### src/rtl/mpmc11_req_strip_gen.sv
// Strip write request generator: one command and one data beat per strip,
// with data allowed to run at most MAX_LEAD beats ahead of accepted commands.
package mpmc11_pkg;
    typedef enum logic [2:0] {
        IDLE,
        WRITE_DATA0,
        WRITE_DATA1,
        READ_CMD,
        READ_DATA
    } mpmc11_state_t;
endpackage

module mpmc11_req_strip_gen
    import mpmc11_pkg::*;
#(
    parameter int ADDR_WID    = 32,
    parameter int STRIP_BYTES = 16,
    parameter int MAX_LEAD    = 2
) (
    input  logic                clk,
    input  logic                rst_n,
    input  mpmc11_state_t       state,
    input  logic [ADDR_WID-1:0] addr_base,
    input  logic [7:0]          num_strips,
    input  logic                cmd_rdy,
    input  logic                wdf_rdy,
    output logic                cmd_en,
    output logic [ADDR_WID-1:0] cmd_addr,
    output logic                wdf_wren,
    output logic                wdf_end,
    output logic [7:0]          strip_cnt,
    output logic                done
);

    localparam int SHIFT = $clog2(STRIP_BYTES);

    typedef enum logic [1:0] {S_IDLE, S_RUN, S_DONE} fsm_t;

    fsm_t                fsm_q, fsm_d;
    logic [ADDR_WID-1:0] base_q, base_d;
    logic [7:0]          num_q, num_d;
    logic [8:0]          ccnt_q, ccnt_d;
    logic [8:0]          dcnt_q, dcnt_d;

    logic                run;
    logic [8:0]          last;
    logic                cmd_fire, wdf_fire;

    assign run  = (fsm_q == S_RUN);
    assign last = {1'b0, num_q} + 9'd1;

    // Outputs depend only on registered state so the first offer lands in the
    // first S_RUN cycle; the data lead is judged against the registered command
    // count, never crediting a command accepted in the same cycle.
    always_comb begin
        cmd_en    = run && (ccnt_q <= {1'b0, num_q});
        wdf_wren  = run && (dcnt_q <= {1'b0, num_q}) &&
                    ({1'b0, dcnt_q} < ({1'b0, ccnt_q} + 10'(MAX_LEAD)));
        wdf_end   = wdf_wren;
        done      = run && (ccnt_q == last) && (dcnt_q == last);
        cmd_addr  = run ? (base_q + (ADDR_WID'(ccnt_q) << SHIFT)) : '0;
        strip_cnt = run ? dcnt_q[7:0] : 8'd0;
    end

    assign cmd_fire = cmd_en && cmd_rdy;
    assign wdf_fire = wdf_wren && wdf_rdy;

    always_comb begin
        fsm_d  = fsm_q;
        base_d = base_q;
        num_d  = num_q;
        ccnt_d = ccnt_q;
        dcnt_d = dcnt_q;
        case (fsm_q)
            S_IDLE: begin
                if (state == WRITE_DATA0) begin
                    base_d = addr_base & ~ADDR_WID'(STRIP_BYTES - 1);
                    num_d  = num_strips;
                    ccnt_d = '0;
                    dcnt_d = '0;
                    fsm_d  = S_RUN;
                end
            end
            S_RUN: begin
                if (state == IDLE) begin
                    ccnt_d = '0;
                    dcnt_d = '0;
                    fsm_d  = S_IDLE;
                end else if (done) begin
                    fsm_d = S_DONE;
                end else begin
                    ccnt_d = ccnt_q + 9'(cmd_fire);
                    dcnt_d = dcnt_q + 9'(wdf_fire);
                end
            end
            S_DONE: begin
                if (state == IDLE) fsm_d = S_IDLE;
            end
            default: fsm_d = S_IDLE;
        endcase
    end

    always_ff @(posedge clk) begin
        if (!rst_n) begin
            fsm_q  <= S_IDLE;
            base_q <= '0;
            num_q  <= '0;
            ccnt_q <= '0;
            dcnt_q <= '0;
        end else begin
            fsm_q  <= fsm_d;
            base_q <= base_d;
            num_q  <= num_d;
            ccnt_q <= ccnt_d;
            dcnt_q <= dcnt_d;
        end
    end

endmodule

### config.mk
export PLATFORM = ihp-sg13g2
export DESIGN_NAME = mpmc11_req_strip_gen
export DESIGN_NICKNAME = d
export VERILOG_FILES = /design/src/rtl/mpmc11_req_strip_gen.sv
export SDC_FILE = /design/constraint.sdc
export NUM_CORES = 1
export LEC_CHECK = 0
export ABC_AREA = 1
export BUFFER_PORTS_ARGS = -buffer_cell sg13g2_buf_2
export CORE_UTILIZATION = 53
export CTS_CLUSTER_SIZE = 6
export DETAILED_ROUTE_END_ITERATION = 8
export PLACE_DENSITY = 0.84
export SETUP_SLACK_MARGIN = 0.4
export SLEW_MARGIN = 40
export SYNTH_ARGS = -nofsm -noshare
export SYNTH_HDL_FRONTEND = slang
export SYNTH_SLANG_ARGS = --single-unit
export TNS_END_PERCENT = 30
### constraint.sdc
create_clock -name clk -period 3.2 [get_ports clk]
set_input_delay 0.64 -clock clk [delete_from_list [all_inputs] [get_ports clk]]
set_output_delay 0.64 -clock clk [all_outputs]
set_load 0.02 [all_outputs]
=== Word-level counts from Yosys, hierarchy flattened ===
Index checks and enable logic that the tools add are counted.

* Register bits after elaboration: 56
* Input bits: 47
* Word-level logic and storage cells: 49

* Add/subtract/negate cells: 5
* Order comparisons: 3
* Equality and inequality tests: 9
* Mux-type cells: 14
* Reductions and logical operators: 13

{| class="wikitable"
|+ Operators by type and width
! operator !! number
|-
| 2-to-1 mux 9 bit || 5
|-
| one-hot mux 9 bit (2 select lines) || 2
|-
| adder 32 x 13 -> 32 bit || 1
|-
| 2-to-1 mux 32 bit || 1
|-
| adder 9 x 1 -> 9 bit || 2
|-
| == test 9 bit || 2
|-
| less-or-equal comparator 9 x 8 -> 1 bit || 2
|-
| adder 9 x 2 -> 10 bit, second input constant || 1
|-
| < comparator 9 x 10 -> 1 bit || 1
|-
| adder 8 x 1 -> 9 bit, second input constant || 1
|-
| 2-to-1 mux 2 bit || 4
|-
| 2-to-1 mux 8 bit || 1
|-
| logical AND 1 bit || 7
|-
| != test 3 x 2 -> 1 bit, second input constant || 2
|-
| one-hot mux 2 bit (3 select lines) || 1
|-
| AND reduction 3 bit || 2
|-
| != test 2 bit, second input constant || 2
|-
| == test 3 x 1 -> 1 bit, second input constant || 1
|-
| zero test 3 bit || 1
|-
| == test 2 x 1 -> 1 bit, second input constant || 1
|-
| == test 2 bit, second input constant || 1
|-
| zero test 2 bit || 1
|-
| AND reduction 2 bit || 1
|-
| nonzero test 2 bit || 1
|}

=== Logic depth before layout (Yosys ltp) ===
Gate-level depths: netlist (run 1).

* Depth in word-level cells: 8
* Gate-level depth with buffers: 21

=== Least setup slack after synthesis (run 1) ===
OpenSTA, ideal clock, no wires.

* Path type: reg-to-output
* Start: register ccnt_q[3]
* End: output cmd_addr[27]
* Data arrival time: 2037 ps
* Data required time: 2560 ps
* Path slack: 523 ps
* Cell stages (with the launch flop): 19
* Buffers on the path: 0
* Cells stage by stage: dfrbpq_1 inv_8 nand2_2 nand2_2 nor2_2 nand3_1 nand2_2 nand2_2 nand2_2 nand3_1 nand2_2 nand4_1 nor3_2 nand4_1 nor3_2 nand3_1 nor2_1 nor2_1 nor3_1

* Word-level cells in the longest chain between the ends: 2

{| class="wikitable"
|+ RTL lines
! item !! line !! RTL
|-
| from (decl) || 42 || <nowiki>logic [8:0] ccnt_q, ccnt_d;</nowiki>
|-
| from (signal assigned) || 114 || <nowiki>ccnt_q <= ccnt_d;</nowiki>
|-
| adder 32 x 13 -> 32 bit || 61 || <nowiki>cmd_addr = run ? (base_q + (ADDR_WID'(ccnt_q) << SHIFT)) : '0;</nowiki>
|-
| 2-to-1 mux 32 bit || 61 ||
|-
| to (decl) || 28 || <nowiki>output logic [ADDR_WID-1:0] cmd_addr,</nowiki>
|}

No other way between the ends.

=== Worst setup path after layout (run 1) ===
* Start: register base_q[7]
* End: output cmd_addr[11]

* Word-level cells in the longest chain between the ends: 2

{| class="wikitable"
|+ RTL lines
! item !! line !! RTL
|-
| from (decl) || 40 || <nowiki>logic [ADDR_WID-1:0] base_q, base_d;</nowiki>
|-
| from (signal assigned) || 112 || <nowiki>base_q <= base_d;</nowiki>
|-
| adder 32 x 13 -> 32 bit || 61 ||
|-
| 2-to-1 mux 32 bit || 61 ||
|}

No other way between the ends.

==> results_dict.tcl, run 1 <==
set metrics [dict create \
    syn_avg_cell_area_um2 12.5 \
    drtIter0Drc 598 \
    viasPerCell 6.21 \
    synth_cell_types 36 \
    core_mm2 0.0132 \
    dr_total_vias 5175 \
    clk_path_buf_depth 2 \
    yosysWarnings 1 \
    slew_violations 0 \
    final_antenna_net_count 0 \
    status "finished with violations" \
    cp_data_required_time_ps 2560 \
    dieArea_mm2 0.0232 \
    rsz0062_at_grt "true" \
    finalCritPeriodShare 1.06 \
    antenna_found_initial 0 \
    drc_errors 0 \
    r2r_end "ccnt_q[5]" \
    final_cell_mix "buf_2 (104), buf_1 (102), inv_1 (81)" \
    clkSlewWorstSetupHoldPaths_ps 60 \
    holdPathEnd "base_q[8]" \
    grt_use_total 0.110 \
    finalHoldViolCount 0 \
    tightest_slew_ps 321 \
    synth_top_area_frac 0.377 \
    synth_seq_cells 56 \
    p_per_area_mw_per_mm2 146 \
    synthTopCellsByArea "dfrbpq_1 (38%), a21oi_1 (9.1%), o21ai_1 (8.7%)" \
    r2r_cells 19 \
    htree_levels 3 \
    min-delay-start "base_q[8]" \
    maxCapViolations 0 \
    syn2layout_area_growth_pct 31.2 \
    final_util 0.723 \
    detail_route.wl_per_cell_um 25.4 \
    fin_ws_ps -207 \
    slew-limit-headroom 0.872 \
    synthXorXnorAreaFrac 0.0259 \
    synth_ff_type "dfrbpq_1" \
    synthMuxAreaShare 0 \
    path_class "reg2out" \
    nNetsFinal 883 \
    fin_tns_setup_ps -1040 \
    hold_path_depth 2 \
    io_pins 91 \
    critical_path_arrival_ps 2770 \
    crit_slowest_cell "dfrbpq_2" \
    worstHoldPathType "reg2reg" \
    place.gp.congestion 0.565 \
    grt_max_degree 9 \
    setup_viol 12 \
    synth_comb_area_leader "simple AND/OR/NAND/NOR gates" \
    synthesis.instances 583 \
    grt_pass1_wl_mm 29.7 \
    fin_crit_ps 3410 \
    p_leak_nw 290 \
    placedCellCount 720 \
    cts_buffers 9 \
    path_common_cell "buf_1" \
    dieWidth_um 152 \
    chipHeight_um 152 \
    endpoint_kind "output port" \
    clockRootBuffer "buf_4" \
    insertion_delay_ps 240 \
    num_antenna_cells 0 \
    yosysSeqAreaShare 0.377 \
    synth-compound-area-share 0.210 \
    vdd_drop_max_v 0.00216 \
    max_stage_delay_ps 210 \
    fanout_violations 0 \
    rrSetupSlack_ps 520 \
    skew_ps 13.5 \
    drive_above_1_share 0.229 \
    finalWirelength_mm 21.2 \
    r2r_start "num_q[1]" \
    stdcell_count 834 \
    taps 0 \
    port-buffer-count 82 \
    cp-start-kind "register" \
    yosys.area_share.simple 0.270 \
    grt_pass1_vias 4635 \
    final_common_cell "buf_2" \
    violations "negative setup slack" \
    cts_sinks 56 \
    initial_core_util 0.551 \
    crit_path_max_fanout 3 \
    grt-ovfl-total 0 \
    rows 30 \
    dp_hpwl_mm 13.3 \
    synthesis.area_mm2 0.00729 \
    clock.fmax_mhz 294 \
    cts_tree "done" \
    synth_top_area_cell "dfrbpq_1" \
    dr.pass1.iters 5 \
]
[metrics by stage]
stage	setup WS, ps	instance area (um2)	hold slack, ps	power (mW)
floorplan	523	7710	277	1.08
global placement	196	8330	286	1.12
detailed placement	57.0	8330	295	1.13
CTS	205	9220	310	1.38
global route	-319	9560	349	1.44
finish	-207	9560	322	1.40
[flip-flops by register name, indices dropped and copies added, names as in the netlist]
name / cells
fsm_q: 2
dcnt_q: 9
num_q: 8
ccnt_q: 9
base_q: 28
[power by group]
group	total (mW)	internal [mW]	switching [mW]
logic	0.145	0.0488	0.0963
registers	0.988	0.973	0.0145
clock network	0.266	0.104	0.162
total	1.40	1.13	0.273
[cell families after synthesis]
family	Yosys count
AND/OR/NAND/NOR	229
AO/OA/AOI/OAI	162
XOR/XNOR	13
flip-flops	56
other	2
buffers and inverters	121
[synth_stat cells, types with 5 or more instances]
master and n:
a21oi_1 73, o21ai_1 70, nor3_2 5, dfrbpq_1 56
nor2_1 77, nor3_1 39, and2_1 6, xnor2_1 9
buf_1 24, nand3_1 16, a22oi_1 11, nor2b_1 6
nand2_2 15, nand2_1 44, inv_1 85
[layer usage]
layer	wire [um]	vias up	track usage
Metal5	75	-	0
Metal4	3250	17	0.0208
Metal3	7890	453	0.150
Metal2	9970	2310	0.289
Metal1	-	2395	-
[cell type report]
class,count,area [um2]
Multi-Input combinational cell,404,3830
Fill cell,608,3670
Sequential cell,56,2750
Timing Repair Buffer,214,1870
Inverter,91,535
Tie cell,60,435
Clock buffer,9,131
[critical path: cells and delay by family, from the launching register on]
family                 cells  cell delay, ps
AND/OR/NAND/NOR            8             550
flip-flops                 1             210
AO/OA/AOI/OAI              1              80
buffers and inverters     23            1690
[timing repair]
item,4_1_cts,5_1_grt
resized for setup,13,61
setup endpoints to repair,11,30
hold endpoints to repair,0,0
hold buffers,0,0
pin swaps,7,17
setup buffers,95,10
[worst max path at each step]
stage	from	end	slack [ps]	cells after the start
floorplan	ccnt_q[3]	cmd_addr[27]	520	18
global placement	ccnt_q[1]	cmd_addr[31]	200	20
detailed placement	ccnt_q[1]	cmd_addr[31]	60	20
CTS	ccnt_q[1]	cmd_addr[31]	200	21
global route	ccnt_q[4]	cmd_addr[11]	-320	31
finish	base_q[7]	cmd_addr[11]	-210	32
No activity file was read; power rests on OpenSTA's default activity.
==> run 2, diff against run 1 <==
--- a/config.mk
+++ b/config.mk
@@ -10,7 +10,8 @@
 export CORE_UTILIZATION = 53
 export CTS_CLUSTER_SIZE = 6
 export DETAILED_ROUTE_END_ITERATION = 8
-export PLACE_DENSITY = 0.84
+export PLACE_DENSITY = 0.77
+export RECOVER_POWER = 100
 export SETUP_SLACK_MARGIN = 0.4
 export SLEW_MARGIN = 40
 export SYNTH_ARGS = -nofsm -noshare
==> run 2 against run 1 <==
The run still ends with negative setup slack unresolved; sequential power hardly changed; flip-flop and latch count stayed put; setup slack worse by 110 ps; combinational power hardly changed; die area stayed put; power is 0.43% lower; highest routed layer unchanged.
==> results_dict.tcl, run 2 (synthesis results as in run 1) <==
set metrics [dict create \
    port-buffer-count 82 \
    stdcell_count 871 \
    cp_data_required_time_ps 2560 \
    core_mm2 0.0132 \
    placedCellCount 719 \
    worstHoldPathType "reg2reg" \
    cts_sinks 56 \
    drt-metal2-wl_mm 10.4 \
    whs_ps 313 \
    grt_max_degree 9 \
    final_antenna_net_count 0 \
    dp_slack_ps 156 \
    drive_above_1_share 0.215 \
    tightest_slew_ps 363 \
    biggestRegsByFlops "base_q (28), ccnt_q (9), dcnt_q (9)" \
    maxCapViolations 0 \
    crit_slowest_cell "dfrbpq_1" \
    drc_errors 0 \
    grt_use_total 0.114 \
    clk_path_buf_depth 2 \
    fin_total_pwr_mw 1.39 \
    fin_area_mm2 0.00984 \
    dpl_cell_area_mm2 0.00833 \
    chipHeight_um 152 \
    critical_path_arrival_ps 2880 \
    grt-ovfl-total 0 \
    num_antenna_cells 0 \
    htree_levels 3 \
    detail_route.wl_per_cell_um 25.3 \
    skew_ps 11.3 \
    endpoint_kind "output port" \
    dieWidth_um 152 \
    slew_violations 0 \
    fin_crit_ps 3520 \
    place.gp.congestion 0.554 \
    critPathTopFamily "buffers and inverters" \
    max_stage_delay_ps 210 \
    final_common_cell "buf_1" \
    path_buf_inv 22 \
    clkSlewWorstSetupHoldPaths_ps 50 \
    dieArea_mm2 0.0232 \
    regMostFlops "base_q" \
    fill_cells 597 \
    cp-start-kind "register" \
    p_leak_nw 274 \
    syn2layout_area_growth_pct 35.0 \
    dp_hpwl_mm 12.6 \
    path_common_cell "buf_1" \
    fanout_violations 0 \
    crit_path_max_fanout 2 \
    dr.pass1.iters 5 \
    rows 30 \
    cts_tree "done" \
    clockRootBuffer "buf_4" \
    clock.fmax_mhz 284 \
    fin_ws_ps -321 \
    p_per_area_mw_per_mm2 142 \
    wl_metal4_mm 3.39 \
    vdd_drop_max_v 0.00387 \
    finalHoldViolCount 0 \
    metal3WireLength_mm 8.24 \
    ctsHoldBuffers 0 \
    grt_pass1_vias 4866 \
    violations "negative setup slack" \
    grt_pass1_wl_mm 30.7 \
    taps 0 \
    initial_core_util 0.551 \
    nNetsFinal 920 \
    largest_reg_flops 28 \
    finalWirelength_mm 22.0 \
    setup_viol 17 \
    finalCritPeriodShare 1.10 \
    cts_buffers 9 \
    io_pins 91 \
    final_cell_mix "buf_1 (140), buf_2 (100), inv_1 (81)" \
    status "finished with violations" \
    path_class "reg2out" \
    dr_total_vias 5296 \
    viasPerCell 6.08 \
    drtIter0Drc 553 \
    rsz0062_at_grt "true" \
    slew-limit-headroom 0.855 \
    antenna_found_initial 0 \
    insertion_delay_ps 240 \
]
==> run 2: report_power, final <==
group          internal, mW  switching, mW
Clock                 0.104          0.156
Combinational        0.0485         0.0966
Sequential            0.974         0.0144
Total                  1.13          0.266
==> run 2: path summary, 6_finish.rpt <==
check / depth (start not counted) / start / slack [ps] / end
hold reg to reg: 2 / base_q[29] / 310 / base_q[29]
setup reg to reg: 19 / num_q[0] / 270 / ccnt_q[5]
setup / recovery: 32 / base_q[7] / -320 / cmd_addr[11]
hold / removal: 2 / base_q[29] / 310 / base_q[29]
==> run 2: stage by stage <==
stage	utilization	setup TNS, ps
floorplan	-	0
global placement	0.629	0
detailed placement	0.629	0
CTS	0.717	0
global route	0.744	-5710
finish	0.744	-3600
==> run 2: final cells by class <==
| class | count | area [um2] | share of cell area |
|---|---|---|---|
| flip-flops and latches | 56 | 2760 | 0.280 |
| multi-input cells | 404 | 3810 | 0.388 |
| inverters | 91 | 539 | 0.0548 |
| tie cells | 60 | 435 | 0.0443 |
| repair buffers | 251 | 2160 | 0.220 |
| clock buffers | 9 | 131 | 0.0133 |
==> run 2: per-layer routing <==
layer	global-route usage	up-vias	share of wire
Metal2	0.302	2337	0.47
Metal3	0.151	480	0.37
Metal1	-	2475	-
Metal4	0.0253	4	0.15
Metal5	0	-	0.00014
==> run 2: worst reg2reg max path, stage delays in order, from the launching register on <==
cell and delay [ps]:
dfrbpq_1 250, nand2_1 120, nor2_1 180, inv_1 120, nor2_1 120, nand2_1 110
nor2_1 140, inv_1 110, nor3_1 140, nor2_1 90, inv_1 70, nand3_1 80
o21ai_1 60, nand4_1 160, nand2_1 60, inv_1 50, a21oi_1 300, inv_1 270
buf_1 210, nor3_1 150
==> run 2: repair_timing <==
action,4_1_cts,5_1_grt
pin swaps,13,21
endpoints found under the setup margin,12,29
gates resized for setup,14,80
setup buffers,133,10
==> run 3, diff against run 2 <==
--- a/config.mk
+++ b/config.mk
@@ -6,11 +6,11 @@
 export NUM_CORES = 1
 export LEC_CHECK = 0
 export ABC_AREA = 1
-export BUFFER_PORTS_ARGS = -buffer_cell sg13g2_buf_2
+export BUFFER_PORTS_ARGS = -buffer_cell sg13g2_buf_4
 export CORE_UTILIZATION = 53
 export CTS_CLUSTER_SIZE = 6
 export DETAILED_ROUTE_END_ITERATION = 8
-export PLACE_DENSITY = 0.77
+export PLACE_DENSITY = 0.78
 export RECOVER_POWER = 100
 export SETUP_SLACK_MARGIN = 0.4
 export SLEW_MARGIN = 40
==> run 3 against run 2 <==
The flow still finishes with violations (negative setup slack); sequential share of layout area grew 0.16 points; hold slack better by 1.5 ps; combinational power up 3%; sequential power hardly changed; via count shrank 9.7%; non-clock buffer count is 31 lower; utilization shrank 0.32 points; setup slack better by 120 ps.
==> results_dict.tcl, run 3 (synthesis results as in run 1) <==
set metrics [dict create \
    path_common_cell "buf_1" \
    port-buffer-count 82 \
    finalWirelength_mm 18.7 \
    num_antenna_cells 0 \
    slew_violations 0 \
    holdPathEnd "base_q[29]" \
    max_stage_delay_ps 240 \
    skew_ps 6.43 \
    p_per_area_mw_per_mm2 142 \
    hold_path_depth 2 \
    worstHoldPathType "reg2reg" \
    r2r_end "dcnt_q[8]" \
    final_common_cell "buf_1" \
    dr_total_vias 4780 \
    status "finished with violations" \
    initial_core_util 0.551 \
    metal3WireLength_mm 7.56 \
    dieArea_mm2 0.0232 \
    dp_hpwl_mm 13.3 \
    place.gp.congestion 0.535 \
    path_buf_inv 24 \
    cts_sinks 56 \
    wl_metal4_mm 1.44 \
    grt-ovfl-total 0 \
    final_cell_mix "buf_1 (130), inv_1 (84), buf_4 (79)" \
    dp_slack_ps 137 \
    cts_tree "done" \
    clockRootBuffer "buf_4" \
    io_pins 91 \
    cts_buffers 9 \
    final_antenna_net_count 0 \
    rsz0062_at_grt "true" \
    clock.fmax_mhz 294 \
    fanout_violations 0 \
    insertion_delay_ps 240 \
    clkSlewWorstSetupHoldPaths_ps 50 \
    htree_levels 3 \
    p_leak_nw 274 \
    r2r_start "ccnt_q[1]" \
    crit_cells 31 \
    violations "negative setup slack" \
    drtIter0Drc 287 \
    tightest_slew_ps 296 \
    fill_cells 639 \
    nNetsFinal 889 \
    fin_total_pwr_mw 1.39 \
    r2r_cells 18 \
    crit_path_max_fanout 3 \
    dr.pass1.iters 4 \
    cp-start-kind "register" \
    drt-metal2-wl_mm 9.72 \
    critPathTopFamily "buffers and inverters" \
    setup_viol 4 \
    syn2layout_area_growth_pct 34.5 \
    detail_route.wl_per_cell_um 22.3 \
    dieWidth_um 152 \
    grt_pass1_vias 4677 \
    regMostFlops "base_q" \
    endpoint_kind "output port" \
    largest_reg_flops 28 \
    grt_max_degree 9 \
    finalHoldViolCount 0 \
    rrSetupSlack_ps 550 \
    fin_ws_ps -201 \
    antenna_found_initial 0 \
    maxCapViolations 0 \
    grt_pass1_wl_mm 29.5 \
    critical_path_arrival_ps 2760 \
    drive_above_1_share 0.185 \
    taps 0 \
    min-delay-start "base_q[29]" \
    clk_path_buf_depth 2 \
    fin_crit_ps 3400 \
    crit_slowest_cell "dfrbpq_2" \
    cp_data_required_time_ps 2560 \
    biggestRegsByFlops "base_q (28), ccnt_q (9), dcnt_q (9)" \
    grt_use_total 0.109 \
    path_class "reg2out" \
    vdd_drop_max_v 0.00302 \
    slew-limit-headroom 0.882 \
    rows 30 \
    finalCritPeriodShare 1.06 \
    core_mm2 0.0132 \
    viasPerCell 5.69 \
    ctsHoldBuffers 0 \
    chipHeight_um 152 \
    drc_errors 0 \
]
[run 3: cell count changes in the layout (fill, tap and decap cells not counted), sizes merged]
cell         change
dlygate4sd2      +1
buf             -32
[run 3: how the worst max path moves through the flow]
| stage | endpoint | start | slack (ps) |
|---|---|---|---|
| CTS | cmd_addr[31] | ccnt_q[0] | 180 |
| floorplan | cmd_addr[27] | ccnt_q[3] | 520 |
| global placement | cmd_addr[31] | ccnt_q[3] | 250 |
| global route | cmd_addr[9] | ccnt_q[1] | -350 |
| detailed placement | cmd_addr[31] | ccnt_q[3] | 140 |
| finish | cmd_addr[9] | ccnt_q[1] | -200 |
[run 3: final cells by class]
cell class | count | area (um2) | share of cell area
timing repair buffer | 220 | 2180 | 0.222
clock buffer | 9 | 131 | 0.0133
sequential | 56 | 2760 | 0.282
tie | 60 | 435 | 0.0444
inverter | 91 | 530 | 0.0541
multi-input combinational | 404 | 3770 | 0.384
[run 3: repair_timing]
action | CTS | global route
setup endpoints to repair | 12 | 29
resized for setup | 15 | 29
pin swaps | 14 | 13
setup buffers | 105 | 5
[run 3: routing by layer]
metal | vias up | global-route usage | part of all wire
Metal5 | - | 0 | 0.00011
Metal4 | 2 | 0.0145 | 0.077
Metal3 | 236 | 0.152 | 0.40
Metal2 | 2125 | 0.287 | 0.52
Metal1 | 2417 | - | -
[run 3: power by group]
| group | switching [mW] | internal, mW | total, mW |
|---|---|---|---|
| Combinational | 0.0886 | 0.0613 | 0.150 |
| Clock | 0.150 | 0.104 | 0.254 |
| Sequential | 0.0130 | 0.975 | 0.988 |
[run 3: per-stage QoR]
stage	util	TNS (ps)	hold slack, ps	cell area (um2)	cells
floorplan	-	0	277	7710	641
global placement	0.664	0	287	8790	721
detailed placement	0.664	0	300	8790	721
CTS	0.736	0	314	9740	835
global route	0.741	-2090	329	9800	840
finish	0.741	-488	315	9800	840
[run 3: worst min-delay path, stage by stage (launching register included)]
cell and delay [ps]:
dfrbpq_1 190, inv_1 50, a21oi_1 60
